==> src/rtl/mem_pkg.sv <==
// Shared packet-memory definitions.
//   ADDR_W      - block index width
//   NUM_BLOCKS  - number of managed packet-memory blocks
//   block_idx_t - block index type
//   fl_cnt_t    - free-block count type (one bit wider than an index)
//   fl_state_e  - free-list controller states
package mem_pkg;

  localparam int unsigned ADDR_W     = 3;
  localparam int unsigned NUM_BLOCKS = 8;

  typedef logic [ADDR_W-1:0] block_idx_t;
  typedef logic [ADDR_W:0]   fl_cnt_t;

  typedef enum logic {
    FL_INIT,
    FL_READY
  } fl_state_e;

endpackage

==> src/rtl/fl_ptr_ctr.sv <==
// Wrapping pointer for the free-list circular FIFO.
// Counts 0 .. NUM_BLOCKS-1 and wraps back to 0, so NUM_BLOCKS need not be a
// power of two.
//   clk, rst_n - clock, asynchronous active-low reset (pointer clears to 0)
//   advance    - step the pointer by one on the next rising edge
//   ptr        - current pointer value
module fl_ptr_ctr #(
  parameter int unsigned NUM_BLOCKS = mem_pkg::NUM_BLOCKS,
  parameter int unsigned ADDR_W     = mem_pkg::ADDR_W
) (
  input  logic              clk,
  input  logic              rst_n,
  input  logic              advance,
  output logic [ADDR_W-1:0] ptr
);

  localparam logic [ADDR_W-1:0] LAST = ADDR_W'(NUM_BLOCKS - 1);

  always_ff @(posedge clk or negedge rst_n) begin
    if (!rst_n) begin
      ptr <= '0;
    end else if (advance) begin
      ptr <= (ptr == LAST) ? '0 : ptr + 1'b1;
    end
  end

endmodule

==> src/rtl/free_list.sv <==
// Free packet-memory block pool.
// Circular FIFO of free block indices. After reset it fills itself with
// 0 .. NUM_BLOCKS-1 (INIT), then serves one allocation per cycle and accepts
// returned blocks (READY).
//   clk, rst_n            - clock, asynchronous active-low reset
//   fl_alloc_req_i        - allocation request from the arbiter
//   fl_alloc_gnt_o        - allocation granted this cycle (combinational)
//   fl_alloc_block_idx_o  - head-of-pool index, driven in READY even without a grant
//   fl_free_req_i         - block return strobe
//   fl_free_block_idx_i   - returned block index
//   fl_free_cnt_o         - number of free blocks held (registered)
//   fl_ready_o            - self-initialisation complete
//   fl_almost_empty_o     - free count at or below LOW_WM while ready
//   fl_err_o              - sticky: double free, out-of-range free, or free during INIT
module free_list #(
  parameter int unsigned NUM_BLOCKS = mem_pkg::NUM_BLOCKS,
  parameter int unsigned ADDR_W     = mem_pkg::ADDR_W,
  parameter int unsigned LOW_WM     = 2
) (
  input  logic              clk,
  input  logic              rst_n,
  input  logic              fl_alloc_req_i,
  output logic              fl_alloc_gnt_o,
  output logic [ADDR_W-1:0] fl_alloc_block_idx_o,
  input  logic              fl_free_req_i,
  input  logic [ADDR_W-1:0] fl_free_block_idx_i,
  output logic [ADDR_W:0]   fl_free_cnt_o,
  output logic              fl_ready_o,
  output logic              fl_almost_empty_o,
  output logic              fl_err_o
);

  import mem_pkg::*;

  // Storage spans the full index space so any ADDR_W-wide pointer indexes it
  // cleanly; entries at or above NUM_BLOCKS are never written or read.
  localparam int unsigned       DEPTH    = 1 << ADDR_W;
  localparam logic [ADDR_W:0]   FULL_CNT = (ADDR_W + 1)'(NUM_BLOCKS);
  localparam logic [ADDR_W:0]   LOW_CNT  = (ADDR_W + 1)'(LOW_WM);
  localparam logic [ADDR_W-1:0] LAST_IDX = ADDR_W'(NUM_BLOCKS - 1);

  fl_state_e         state_q;
  fl_state_e         state_d;
  logic [ADDR_W-1:0] mem [DEPTH];
  logic [ADDR_W-1:0] rd_ptr;
  logic [ADDR_W-1:0] wr_ptr;
  logic [ADDR_W-1:0] wr_data;
  logic [ADDR_W-1:0] init_cnt_q;
  logic [ADDR_W:0]   count_q;
  logic              push;
  logic              pop;
  logic              err_set;
  logic              init_step;
  logic              idx_bad;
  logic              ready;

  fl_ptr_ctr #(
    .NUM_BLOCKS (NUM_BLOCKS),
    .ADDR_W     (ADDR_W)
  ) u_rd_ptr (
    .clk     (clk),
    .rst_n   (rst_n),
    .advance (pop),
    .ptr     (rd_ptr)
  );

  fl_ptr_ctr #(
    .NUM_BLOCKS (NUM_BLOCKS),
    .ADDR_W     (ADDR_W)
  ) u_wr_ptr (
    .clk     (clk),
    .rst_n   (rst_n),
    .advance (push),
    .ptr     (wr_ptr)
  );

  assign idx_bad = ({1'b0, fl_free_block_idx_i} >= FULL_CNT);

  always_ff @(posedge clk or negedge rst_n) begin
    if (!rst_n) begin
      state_q <= FL_INIT;
    end else begin
      state_q <= state_d;
    end
  end

  always_comb begin
    state_d   = state_q;
    push      = 1'b0;
    pop       = 1'b0;
    wr_data   = init_cnt_q;
    err_set   = 1'b0;
    init_step = 1'b0;
    unique case (state_q)
      FL_INIT: begin
        push      = 1'b1;
        init_step = 1'b1;
        err_set   = fl_free_req_i;
        if (init_cnt_q == LAST_IDX) begin
          state_d = FL_READY;
        end
      end
      FL_READY: begin
        pop     = fl_alloc_req_i & (count_q != '0);
        wr_data = fl_free_block_idx_i;
        if (fl_free_req_i) begin
          // A grant in the same cycle frees a slot, so a full pool only
          // rejects the return when nothing is being popped.
          if (idx_bad || ((count_q == FULL_CNT) && !pop)) begin
            err_set = 1'b1;
          end else begin
            push = 1'b1;
          end
        end
      end
      default: state_d = FL_INIT;
    endcase
  end

  always_ff @(posedge clk or negedge rst_n) begin
    if (!rst_n) begin
      count_q    <= '0;
      init_cnt_q <= '0;
      fl_err_o   <= 1'b0;
    end else begin
      unique case ({push, pop})
        2'b10:   count_q <= count_q + 1'b1;
        2'b01:   count_q <= count_q - 1'b1;
        default: count_q <= count_q;
      endcase
      if (init_step) begin
        init_cnt_q <= init_cnt_q + 1'b1;
      end
      if (err_set) begin
        fl_err_o <= 1'b1;
      end
    end
  end

  always_ff @(posedge clk) begin
    if (push) begin
      mem[wr_ptr] <= wr_data;
    end
  end

  assign ready                = (state_q == FL_READY);
  assign fl_ready_o           = ready;
  assign fl_alloc_gnt_o       = pop;
  assign fl_alloc_block_idx_o = ready ? mem[rd_ptr] : '0;
  assign fl_free_cnt_o        = count_q;
  assign fl_almost_empty_o    = ready & (count_q <= LOW_CNT);

endmodule

==> config.mk <==
export PLATFORM = ihp-sg13g2
export DESIGN_NAME = free_list
export DESIGN_NICKNAME = d
export VERILOG_FILES = /design/src/rtl/mem_pkg.sv /design/src/rtl/fl_ptr_ctr.sv /design/src/rtl/free_list.sv
export SDC_FILE = /design/constraint.sdc
export NUM_CORES = 1
export LEC_CHECK = 0
export BUFFER_PORTS_ARGS = -buffer_cell sg13g2_buf_2
export CORE_UTILIZATION = 31
export DETAILED_ROUTE_END_ITERATION = 8
export GPL_ROUTABILITY_DRIVEN = 0
export PLACE_DENSITY = 0.57
export SLEW_MARGIN = 40
export SYNTH_ARGS = -nofsm -noshare
export SYNTH_HDL_FRONTEND = slang
export SYNTH_HIERARCHICAL = 1
export SYNTH_SLANG_ARGS = --single-unit
==> constraint.sdc <==
create_clock -name clk -period 1.08 [get_ports clk]
set_clock_uncertainty 0.1 [all_clocks]
set_input_delay 0.162 -clock clk [delete_from_list [all_inputs] [get_ports clk]]
set_output_delay 0.162 -clock clk [all_outputs]
set_load 0.01 [all_outputs]
==> results of run 1 <==
-- per-stage QoR --
stage / setup TNS [ns] / hold WS [ns]
final: -0.640 / 0.0871
after global routing: -2.38 / 0.0775
after CTS: -1.06 / 0.0891
after detailed placement: -0.440 / 0.177
after global placement: -0.628 / 0.174
after floorplan: -0.121 / 0.159
-- cell usage after synthesis, types with 2 or more instances --
| library cell | n | area [um^2] |
|---|---|---|
| a21o_1 | 3 | 38.1 |
| and2_1 | 3 | 27.2 |
| and3_1 | 2 | 25.4 |
| buf_1 | 2 | 14.5 |
| dfrbpq_1 | 39 | 1910 |
| inv_1 | 2 | 10.9 |
| mux2_1 | 27 | 490 |
| mux2_2 | 3 | 59.9 |
| mux4_1 | 6 | 229 |
| nand2_1 | 9 | 65.3 |
| nand2b_1 | 7 | 63.5 |
| nand3_1 | 5 | 45.4 |
| nand3b_1 | 3 | 38.1 |
| nor2_1 | 10 | 72.6 |
| nor2b_1 | 2 | 18.1 |
| nor3_1 | 9 | 81.6 |
| nor4_1 | 4 | 43.5 |
| o21ai_1 | 5 | 45.4 |
| xnor2_1 | 8 | 116 |
| xor2_1 | 3 | 43.5 |
-- state kept, by name (all words and copies together), names as in the netlist --
| register | count |
|---|---|
| fl_err_o | 1 |
| fl_free_cnt_o | 4 |
| fl_ready_o | 1 |
| init_cnt_q | 3 |
| mem | 24 |
| u_rd_ptr/ptr | 3 |
| u_wr_ptr/ptr | 3 |
-- critical path: stages, from the launching register on --
cell and delay, ns:
dfrbpq_2 0.20, buf_16 0.09, mux4_1 0.23, mux2_1 0.12
and2_1 0.07, buf_2 0.08
-- final timing paths --
check                            startpoint  depth (start not counted)                       to  slack (ns)
min                                   rst_n                          1          u_wr_ptr/ptr[1]        0.09
min reg2reg                 u_wr_ptr/ptr[2]                          1          u_wr_ptr/ptr[2]        0.19
max reg2reg                fl_free_cnt_o[3]                          6         fl_free_cnt_o[0]       -0.01
max                         u_rd_ptr/ptr[2]                          5  fl_alloc_block_idx_o[0]       -0.20
min in group clk              fl_free_req_i                          4         fl_free_cnt_o[1]        0.14
max in group asynchronous             rst_n                          2            init_cnt_q[2]        0.58
-- power breakdown --
| part | internal (W) | switching (W) | total (W) |
|---|---|---|---|
| Combinational | 0.00141 | 0.000807 | 0.00221 |
| Clock | 0.000371 | 0.000355 | 0.000726 |
| Sequential | 0.00281 | 0.000272 | 0.00308 |
| Total | 0.00458 | 0.00143 | 0.00602 |
-- logic make-up after synthesis --
logic type	count (synthesis)	synth area share, %
multiplexers	36	22.1
AO/OA/AOI/OAI	9	2.62
buffers and inverters	7	2.06
flip-flops	39	54.2
AND/OR/NAND/NOR	56	14.4
other	1	0.206
XOR/XNOR	11	4.53
-- final cells by class --
| type | instances | share of cell area [%] |
|---|---|---|
| Clock buffer | 15 | 3.78 |
| Inverter | 2 | 0.236 |
| Sequential cell | 39 | 41.7 |
| Multi-Input combinational cell | 112 | 36.0 |
| Timing Repair Buffer | 57 | 14.5 |
| Clock inverter | 1 | 0.118 |
| Tie cell | 24 | 3.78 |
-- per-layer routing --
| layer | track usage, % | up-vias | wire (um) |
|---|---|---|---|
| Metal5 | 0 | - | 0 |
| Metal2 | 12.2 | 632 | 3620 |
| Metal3 | 7.10 | 12 | 2690 |
| Metal4 | 0 | 0 | 35 |
| Metal1 | - | 758 | - |
-- repair_timing --
item                                    CTS  global route
resized for setup                        19            18
pin swaps                                 8            16
endpoints found under the hold margin     0             0
setup buffers                             2            10
endpoints found under the setup margin   28            38
==> qor.txt, run 1 <==
status: complete, but fails checks
failing checks: negative setup slack
Max FO, Critical Path: 7
nets@finish: 252
Row Count: 27
Final Max Tran Viols: 0
Multi-input gate area: 1660 um^2
P&R area growth vs syn: 30.8%
final instance area: 4610 um^2
Seq/Total Area, Yosys: 54.2%
Worst-Margin Slew: 0.184 ns
Placed Area: 4190 um^2
clock-pin slew on the worst setup and hold paths: 0.04 ns
Ports: 18
initial cell density of the core: 32.6%
final std cells w/o fill: 250
relative slew slack: 92.7%
number of nets still failing antenna checks after routing: 0
Place WS: -0.0553 ns
clock sinks: 39
slack of the critical path: -0.196 ns
pwr dens: 1300 nW/um^2
Syn Inst Count: 159
CTS hold repair buffers: 0
die area: 20100 um^2
Max Freq: 784 MHz
Overflow after GRT: 0
commonest non-fill, non-tap cells in the layout: dfrbpq_1 (33), mux2_1 (27), buf_1 (26)
antenna violations before repair: 0
peak supply drop: 12500 uV
CTS tree: built
max-fanout violation count: 0
core footprint: 10800 um^2
Num CTS Buffers: 9
clock root cell: buf_4
final worst path period need: 1.28 ns
H-tree level count: 3
Crit. End Element: primary output
Post-Route WL: 6.35 mm
Worst setup SP type: flip-flop
n_taps: 0
YS warnings: 5
DRC: 0
first-pass GRT wire length: 10.1 mm
Port Buffers: 17
Post-Syn Area: 3530 um^2
drt pass-1 iters: 4
Hold Crit Class: in2async
Diodes inserted: 0
placed insts: 230
layout cell share with drive strength beyond 1: 31.2%
fin crit share: 118%
commonest non-fill, non-tap cell in the layout: dfrbpq_1
largest net degree at the start of global routing: 9
Tot GR Track Use: 4.68%
Unique masters post-synth: 27
number of synthesized register bits: 39
Critical Path RT: 0.82 ns
Bufs on Longest Clock Path: 2
maxcap violations: 0
register area: 1920 um^2
vias per cell: 5.61
worst skew pair latency: 0.23 ns
Die H: 142 um
Main synth FF type: dfrbpq_1
syn avg cell area: 22.2 um^2
vias: 1402
critical path class: reg2out
Chip Width: 142 um
fill cell count: 646
Pleak: 420 nW
drt wl/cell: 25.4 um
critical path arrival: 1.01 ns
final hold vios: 0
vias in the first global route: 1525
DP HPWL: 4.59 mm
Initial DRC Count: 74
RSZ-0062 raised after global routing: true
final setup fails: 8
Pwr Total: 0.00602 W
Final Util: 42.6%
Note: power is estimated with default switching activity, not from simulation.
==> run 2, diff against run 1 <==
--- a/config.mk
+++ b/config.mk
@@ -10,7 +10,6 @@
 export DETAILED_ROUTE_END_ITERATION = 8
 export GPL_ROUTABILITY_DRIVEN = 0
 export PLACE_DENSITY = 0.57
-export SLEW_MARGIN = 40
 export SYNTH_ARGS = -nofsm -noshare
 export SYNTH_HDL_FRONTEND = slang
 export SYNTH_HIERARCHICAL = 1
==> constraint.sdc (replaced) <==
create_clock -name clk -period 1.1 [get_ports clk]
set_clock_uncertainty 0.1 [all_clocks]
set_input_delay 0.165 -clock clk [delete_from_list [all_inputs] [get_ports clk]]
set_output_delay 0.165 -clock clk [all_outputs]
set_load 0.01 [all_outputs]
==> qor.txt, run 2 (same netlist as run 1, synthesis figures left out) <==
initial cell density of the core: 32.6% (unchanged)
Overflow after GRT: 0 (unchanged)
Row Count: 27 (unchanged)
die area: 20100 um^2 (unchanged)
Hold Crit Class: in2async
worst hold slack: 0.0935 ns (+0.00644 ns)
vias in the first global route: 1472 (-3.5%)
logic gate share of total power: 38.2% (+1.5 points)
antenna violations before repair: 0 (unchanged)
Final Max Tran Viols: 0 (unchanged)
Num CTS Buffers: 9 (unchanged)
drt wl/cell: 24.6 um (-3.0%)
maxcap violations: 0 (unchanged)
clock-pin slew on the worst setup and hold paths: 0.04 ns (about the same)
nets@finish: 260 (+3.2%)
Bufs on Longest Clock Path: 2 (unchanged)
Port Buffers: 17 (unchanged)
clock share of power: 10.5% (-1.6 points)
CTS hold repair buffers: 0 (unchanged)
layout cell share with drive strength beyond 1: 30.6% (-0.64 points)
Max Freq: 774 MHz
peak supply drop: 7880 uV (-37%)
Pleak: 415 nW (-1.3%)
Worst setup SP type: flip-flop
commonest non-fill, non-tap cell in the layout: dfrbpq_1
clock sinks: 39 (unchanged)
Critical Path RT: 0.83 ns (about the same)
fin crit share: 117%
failing checks: negative setup slack
placed insts: 230 (unchanged)
drt pass-1 iters: 4 (unchanged)
Tot GR Track Use: 4.47% (-0.21 points)
slack of the critical path: -0.192 ns (+0.00397 ns)
Post-Route WL: 6.21 mm (-2.2%)
Diodes inserted: 0 (unchanged)
switch share: 23.4% (-0.42 points)
Sw Pwr: 0.00138 W (-3.8%)
DP HPWL: 4.45 mm (-3.0%)
Die H: 142 um (unchanged)
Max FO, Critical Path: 7 (unchanged)
final setup fails: 27 (+19)
Worst-Margin Slew: 0.198 ns (+0.0142 ns)
P&R area growth vs syn: 31.4%
worst skew pair latency: 0.23 ns (about the same)
final hold vios: 0 (unchanged)
vias: 1422 (+1.4%)
Chip Width: 142 um (unchanged)
Ports: 18 (unchanged)
clock root cell: buf_4
critical path class: reg2out
final worst path period need: 1.29 ns
max-fanout violation count: 0 (unchanged)
sequential share of power: 51.3% (about the same)
status: complete, but fails checks
relative slew slack: 92.1% (-0.57 points)
final std cells w/o fill: 252 (+0.80%)
Initial DRC Count: 55 (-26%)
commonest non-fill, non-tap cells in the layout: dfrbpq_1 (34), mux2_1 (27), buf_2 (27), buf_1 (27), tiehi (24)
core footprint: 10800 um^2 (unchanged)
Int Pwr: 0.00452 W (-1.5%)
H-tree level count: 3 (unchanged)
n_taps: 0 (unchanged)
critical path arrival: 1.03 ns (+0.02 ns)
setup TNS: -0.994 ns (-0.354 ns)
DRC: 0 (unchanged)
Crit. End Element: primary output
largest net degree at the start of global routing: 9 (unchanged)
CTS tree: built
register name with the most flops: mem
fill cell count: 657 (+1.7%)
vias per cell: 5.64 (+0.62%)
pwr dens: 1270 nW/um^2 (-2.6%)
Largest register FFs: 24 (unchanged)
number of nets still failing antenna checks after routing: 0 (unchanged)
RSZ-0062 raised after global routing: true
first-pass GRT wire length: 9.60 mm (-5.1%)
-- run 2: power groups by stage --
stage / Clock, W / Combinational (W) / Sequential [W]
after floorplan: 0 / 0.00126 / 0.00300
after global routing: 0.000704 / 0.00244 / 0.00308
final: 0.000620 / 0.00225 / 0.00302
after detailed placement: 0 / 0.00185 / 0.00302
after CTS: 0.000644 / 0.00209 / 0.00302
after global placement: 0 / 0.00185 / 0.00302
-- run 2: layer usage --
layer / GRT usage [%] / share of wire [%] / vias up / wire (um)
Metal1: - / - / 766 / -
Metal2: 12.1 / 56 / 627 / 3490
Metal3: 6.44 / 41 / 29 / 2540
Metal4: 0 / 2.9 / 0 / 180
Metal5: 0 / 0 / - / 0
-- run 2: worst paths after layout --
check | start | end | slack (ns) | cells after the start
setup / recovery | u_rd_ptr/ptr[2] | fl_alloc_block_idx_o[0] | -0.19 | 5
hold / removal | rst_n | fl_err_o | 0.09 | 1
setup reg to reg | fl_free_cnt_o[0] | mem[5][2] | -0.04 | 6
hold reg to reg | fl_err_o | fl_err_o | 0.18 | 1
max in group asynchronous | rst_n | init_cnt_q[2] | 0.60 | 2
min in group clk | fl_free_req_i | fl_free_cnt_o[1] | 0.15 | 4
-- run 2: through the flow --
step	total power (W)	util, %	instance area (um^2)	setup slack, ns
after floorplan	0.00425	-	3710	-0.0211
after global placement	0.00487	38.2	4140	-0.0349
after detailed placement	0.00487	38.2	4140	-0.00893
after CTS	0.00576	41.3	4470	-0.228
after global routing	0.00623	42.8	4640	-0.280
final	0.00589	42.8	4640	-0.192
-- run 2: layout make-up --
| type | count | area [um^2] | area share (%) |
|---|---|---|---|
| Tie cell | 24 | 174 | 3.76 |
| Inverter | 2 | 10.9 | 0.235 |
| Timing Repair Buffer | 65 | 735 | 15.9 |
| Multi-Input combinational cell | 112 | 1660 | 35.8 |
| Clock buffer | 9 | 131 | 2.82 |
| Clock inverter | 1 | 5.44 | 0.117 |
| Sequential cell | 39 | 1920 | 41.4 |
-- run 2: timing repair --
action | 4_1_cts | 5_1_grt
pin swaps | 10 | 16
resized for setup | 26 | 16
setup endpoints to repair | 13 | 38
hold endpoints to repair | 0 | 0
setup buffers | 10 | 11
-- run 2: critical path, cell delays in order (launching register included) --
cell	delay, ns
dfrbpq_2	0.19
buf_8	0.09
mux4_1	0.24
mux2_1	0.12
and2_1	0.07
buf_2	0.08
==> run 3, diff against run 2 <==
--- a/config.mk
+++ b/config.mk
@@ -6,10 +6,10 @@
 export NUM_CORES = 1
 export LEC_CHECK = 0
 export BUFFER_PORTS_ARGS = -buffer_cell sg13g2_buf_2
-export CORE_UTILIZATION = 31
+export CORE_UTILIZATION = 40
 export DETAILED_ROUTE_END_ITERATION = 8
 export GPL_ROUTABILITY_DRIVEN = 0
-export PLACE_DENSITY = 0.57
+export PLACE_DENSITY = 0.69
 export SYNTH_ARGS = -nofsm -noshare
 export SYNTH_HDL_FRONTEND = slang
 export SYNTH_HIERARCHICAL = 1
==> qor.txt, run 3 (same netlist as run 1, synthesis figures left out) <==
Overflow after GRT: 0 (unchanged)
Initial DRC Count: 68 (+24%)
relative slew slack: 91.2% (-0.88 points)
Worst-Margin Slew: 0.221 ns (+0.0221 ns)
commonest non-fill, non-tap cells in the layout: dfrbpq_1 (35), buf_2 (28), mux2_1 (27)
initial cell density of the core: 41.5% (+9.0 points)
clock sinks: 39 (unchanged)
Metal2 WL: 3.23 mm (-7.4%)
nets@finish: 249 (-4.2%)
CTS hold repair buffers: 0 (unchanged)
WL Metal4: 212 um (+18%)
antenna violations before repair: 0 (unchanged)
Largest register FFs: 24 (unchanged)
slack of the critical path: -0.187 ns (+0.00502 ns)
largest net degree at the start of global routing: 9 (unchanged)
worst hold slack: 0.101 ns (+0.00768 ns)
Pwr Total: 0.00569 W (-3.4%)
clock root cell: buf_4
setup TNS: -0.929 ns (+0.0654 ns)
max-fanout violation count: 0 (unchanged)
fill cell count: 453 (-31%)
Row Count: 24 (-11%)
Port Buffers: 17 (unchanged)
P&R area growth vs syn: 25.8%
Post-Route WL: 5.90 mm (-5.0%)
drt pass-1 iters: 4 (unchanged)
crit-path cells: buf_8 > mux4_1 > mux2_1 > and2_1 > buf_2
Chip Width: 129 um (-9.0%)
Critical Path RT: 0.83 ns (about the same)
Final Max Tran Viols: 0 (unchanged)
final hold vios: 0 (unchanged)
final std cells w/o fill: 241 (-4.4%)
DRC: 0 (unchanged)
final setup fails: 15 (-44%)
first-pass GRT wire length: 9.35 mm (-2.6%)
routed length on Metal3: 2.46 mm (-3.4%)
CTS tree: built
Tot GR Track Use: 5.30% (+0.83 points)
failing checks: negative setup slack
final worst path period need: 1.29 ns (-0.00502 ns)
Diodes inserted: 0 (unchanged)
Final Util: 52.2% (+9.4 points)
n_taps: 0 (unchanged)
H-tree level count: 3 (unchanged)
Hold Crit Class: in2async
layout cell share with drive strength beyond 1: 28.2% (-2.3 points)
placed insts: 221 (-3.9%)
Max FO, Critical Path: 7 (unchanged)
Ports: 18 (unchanged)
critical path arrival: 1.02 ns (about the same)
Max Freq: 777 MHz (+0.39%)
worst reg2reg startpoint: fl_ready_o
crit path from: u_rd_ptr/ptr[2]
Crit. End Element: primary output
maxcap violations: 0 (unchanged)
Die H: 129 um (-9.0%)
peak supply drop: 10800 uV (+37%)
Critical Path Max Stage Delay: 0.24 ns (about the same)
die area: 16600 um^2 (-17%)
pwr dens: 1280 nW/um^2 (+0.95%)
DP HPWL: 4.33 mm (-2.6%)
R2R Setup Slk: -0.04 ns (about the same)
vias: 1380 (-3.0%)
vias per cell: 5.73 (+1.5%)
status: complete, but fails checks
core footprint: 8490 um^2 (-22%)
worst skew pair latency: 0.22 ns (about the same)
fin crit share: 117% (-0.46 points)
vias in the first global route: 1504 (+2.2%)
number of nets still failing antenna checks after routing: 0 (unchanged)
RSZ-0062 raised after global routing: true
critical path class: reg2out
drt wl/cell: 24.5 um (-0.71%)
slowest stage cell, crit path: mux4_1
Pleak: 284 nW (-32%)
Num CTS Buffers: 9 (unchanged)
Worst setup SP type: flip-flop
Bufs on Longest Clock Path: 2 (unchanged)
clock-pin slew on the worst setup and hold paths: 0.04 ns (about the same)
commonest non-fill, non-tap cell in the layout: dfrbpq_1
register name with the most flops: mem
==> run 3: cell types whose count changed in the layout (fill, tap and decap cells not counted), sizes merged <==
cell  previous run  this run
buf             74        63
==> run 3: area by class of cell <==
class,instances,area [um^2],share of cell area (%)
clock buffer,9,131,2.94
clock inverter,1,5.44,0.123
inverter,2,10.9,0.245
multi-input combinational,112,1620,36.5
sequential,39,1920,43.2
tie,24,174,3.93
timing repair buffer,54,577,13.0
==> run 3: path summary, 6_finish.rpt <==
kind,endpoint,cells after the start
setup / recovery,fl_alloc_block_idx_o[1],5
hold / removal,fl_free_cnt_o[3],1
setup reg to reg,mem[6][2],6
hold reg to reg,fl_err_o,1
max in group asynchronous,init_cnt_q[0],2
min in group clk,fl_free_cnt_o[1],4
==> run 3: timing repair <==
item,in CTS,in global routing
setup buffers,3,7
gates resized for setup,14,17
endpoints found under the setup margin,20,36
endpoints found under the hold margin,0,0
pin swaps,2,6
==> run 3: per-layer routing <==
layer | part of all wire, % | global-route usage (%) | vias up
Metal5 | 0 | 0 | -
Metal4 | 3.6 | 0 | 0
Metal3 | 42 | 8.27 | 25
Metal2 | 55 | 13.5 | 614
Metal1 | - | - | 741
==> run 3: critical path, delay by kind of cell, from the launching register on <==
kind / cells / cell delay (ns)
buf+inv: 2 / 0.18
flops: 1 / 0.19
simple gates: 1 / 0.08
mux: 2 / 0.36
==> run 3: metrics by stage <==
step	setup slack (ns)	cell area, um^2
global placement	-0.0179	4040
CTS	-0.217	4270
floorplan	-0.0211	3710
global route	-0.258	4440
finish	-0.187	4440
detailed placement	-0.0251	4040
==> run 3: power breakdown <==
part / switching, W / internal, W / total, W
clock network: 0.000305 / 0.000302 / 0.000607
registers: 0.000308 / 0.00276 / 0.00307
logic: 0.000702 / 0.00132 / 0.00202
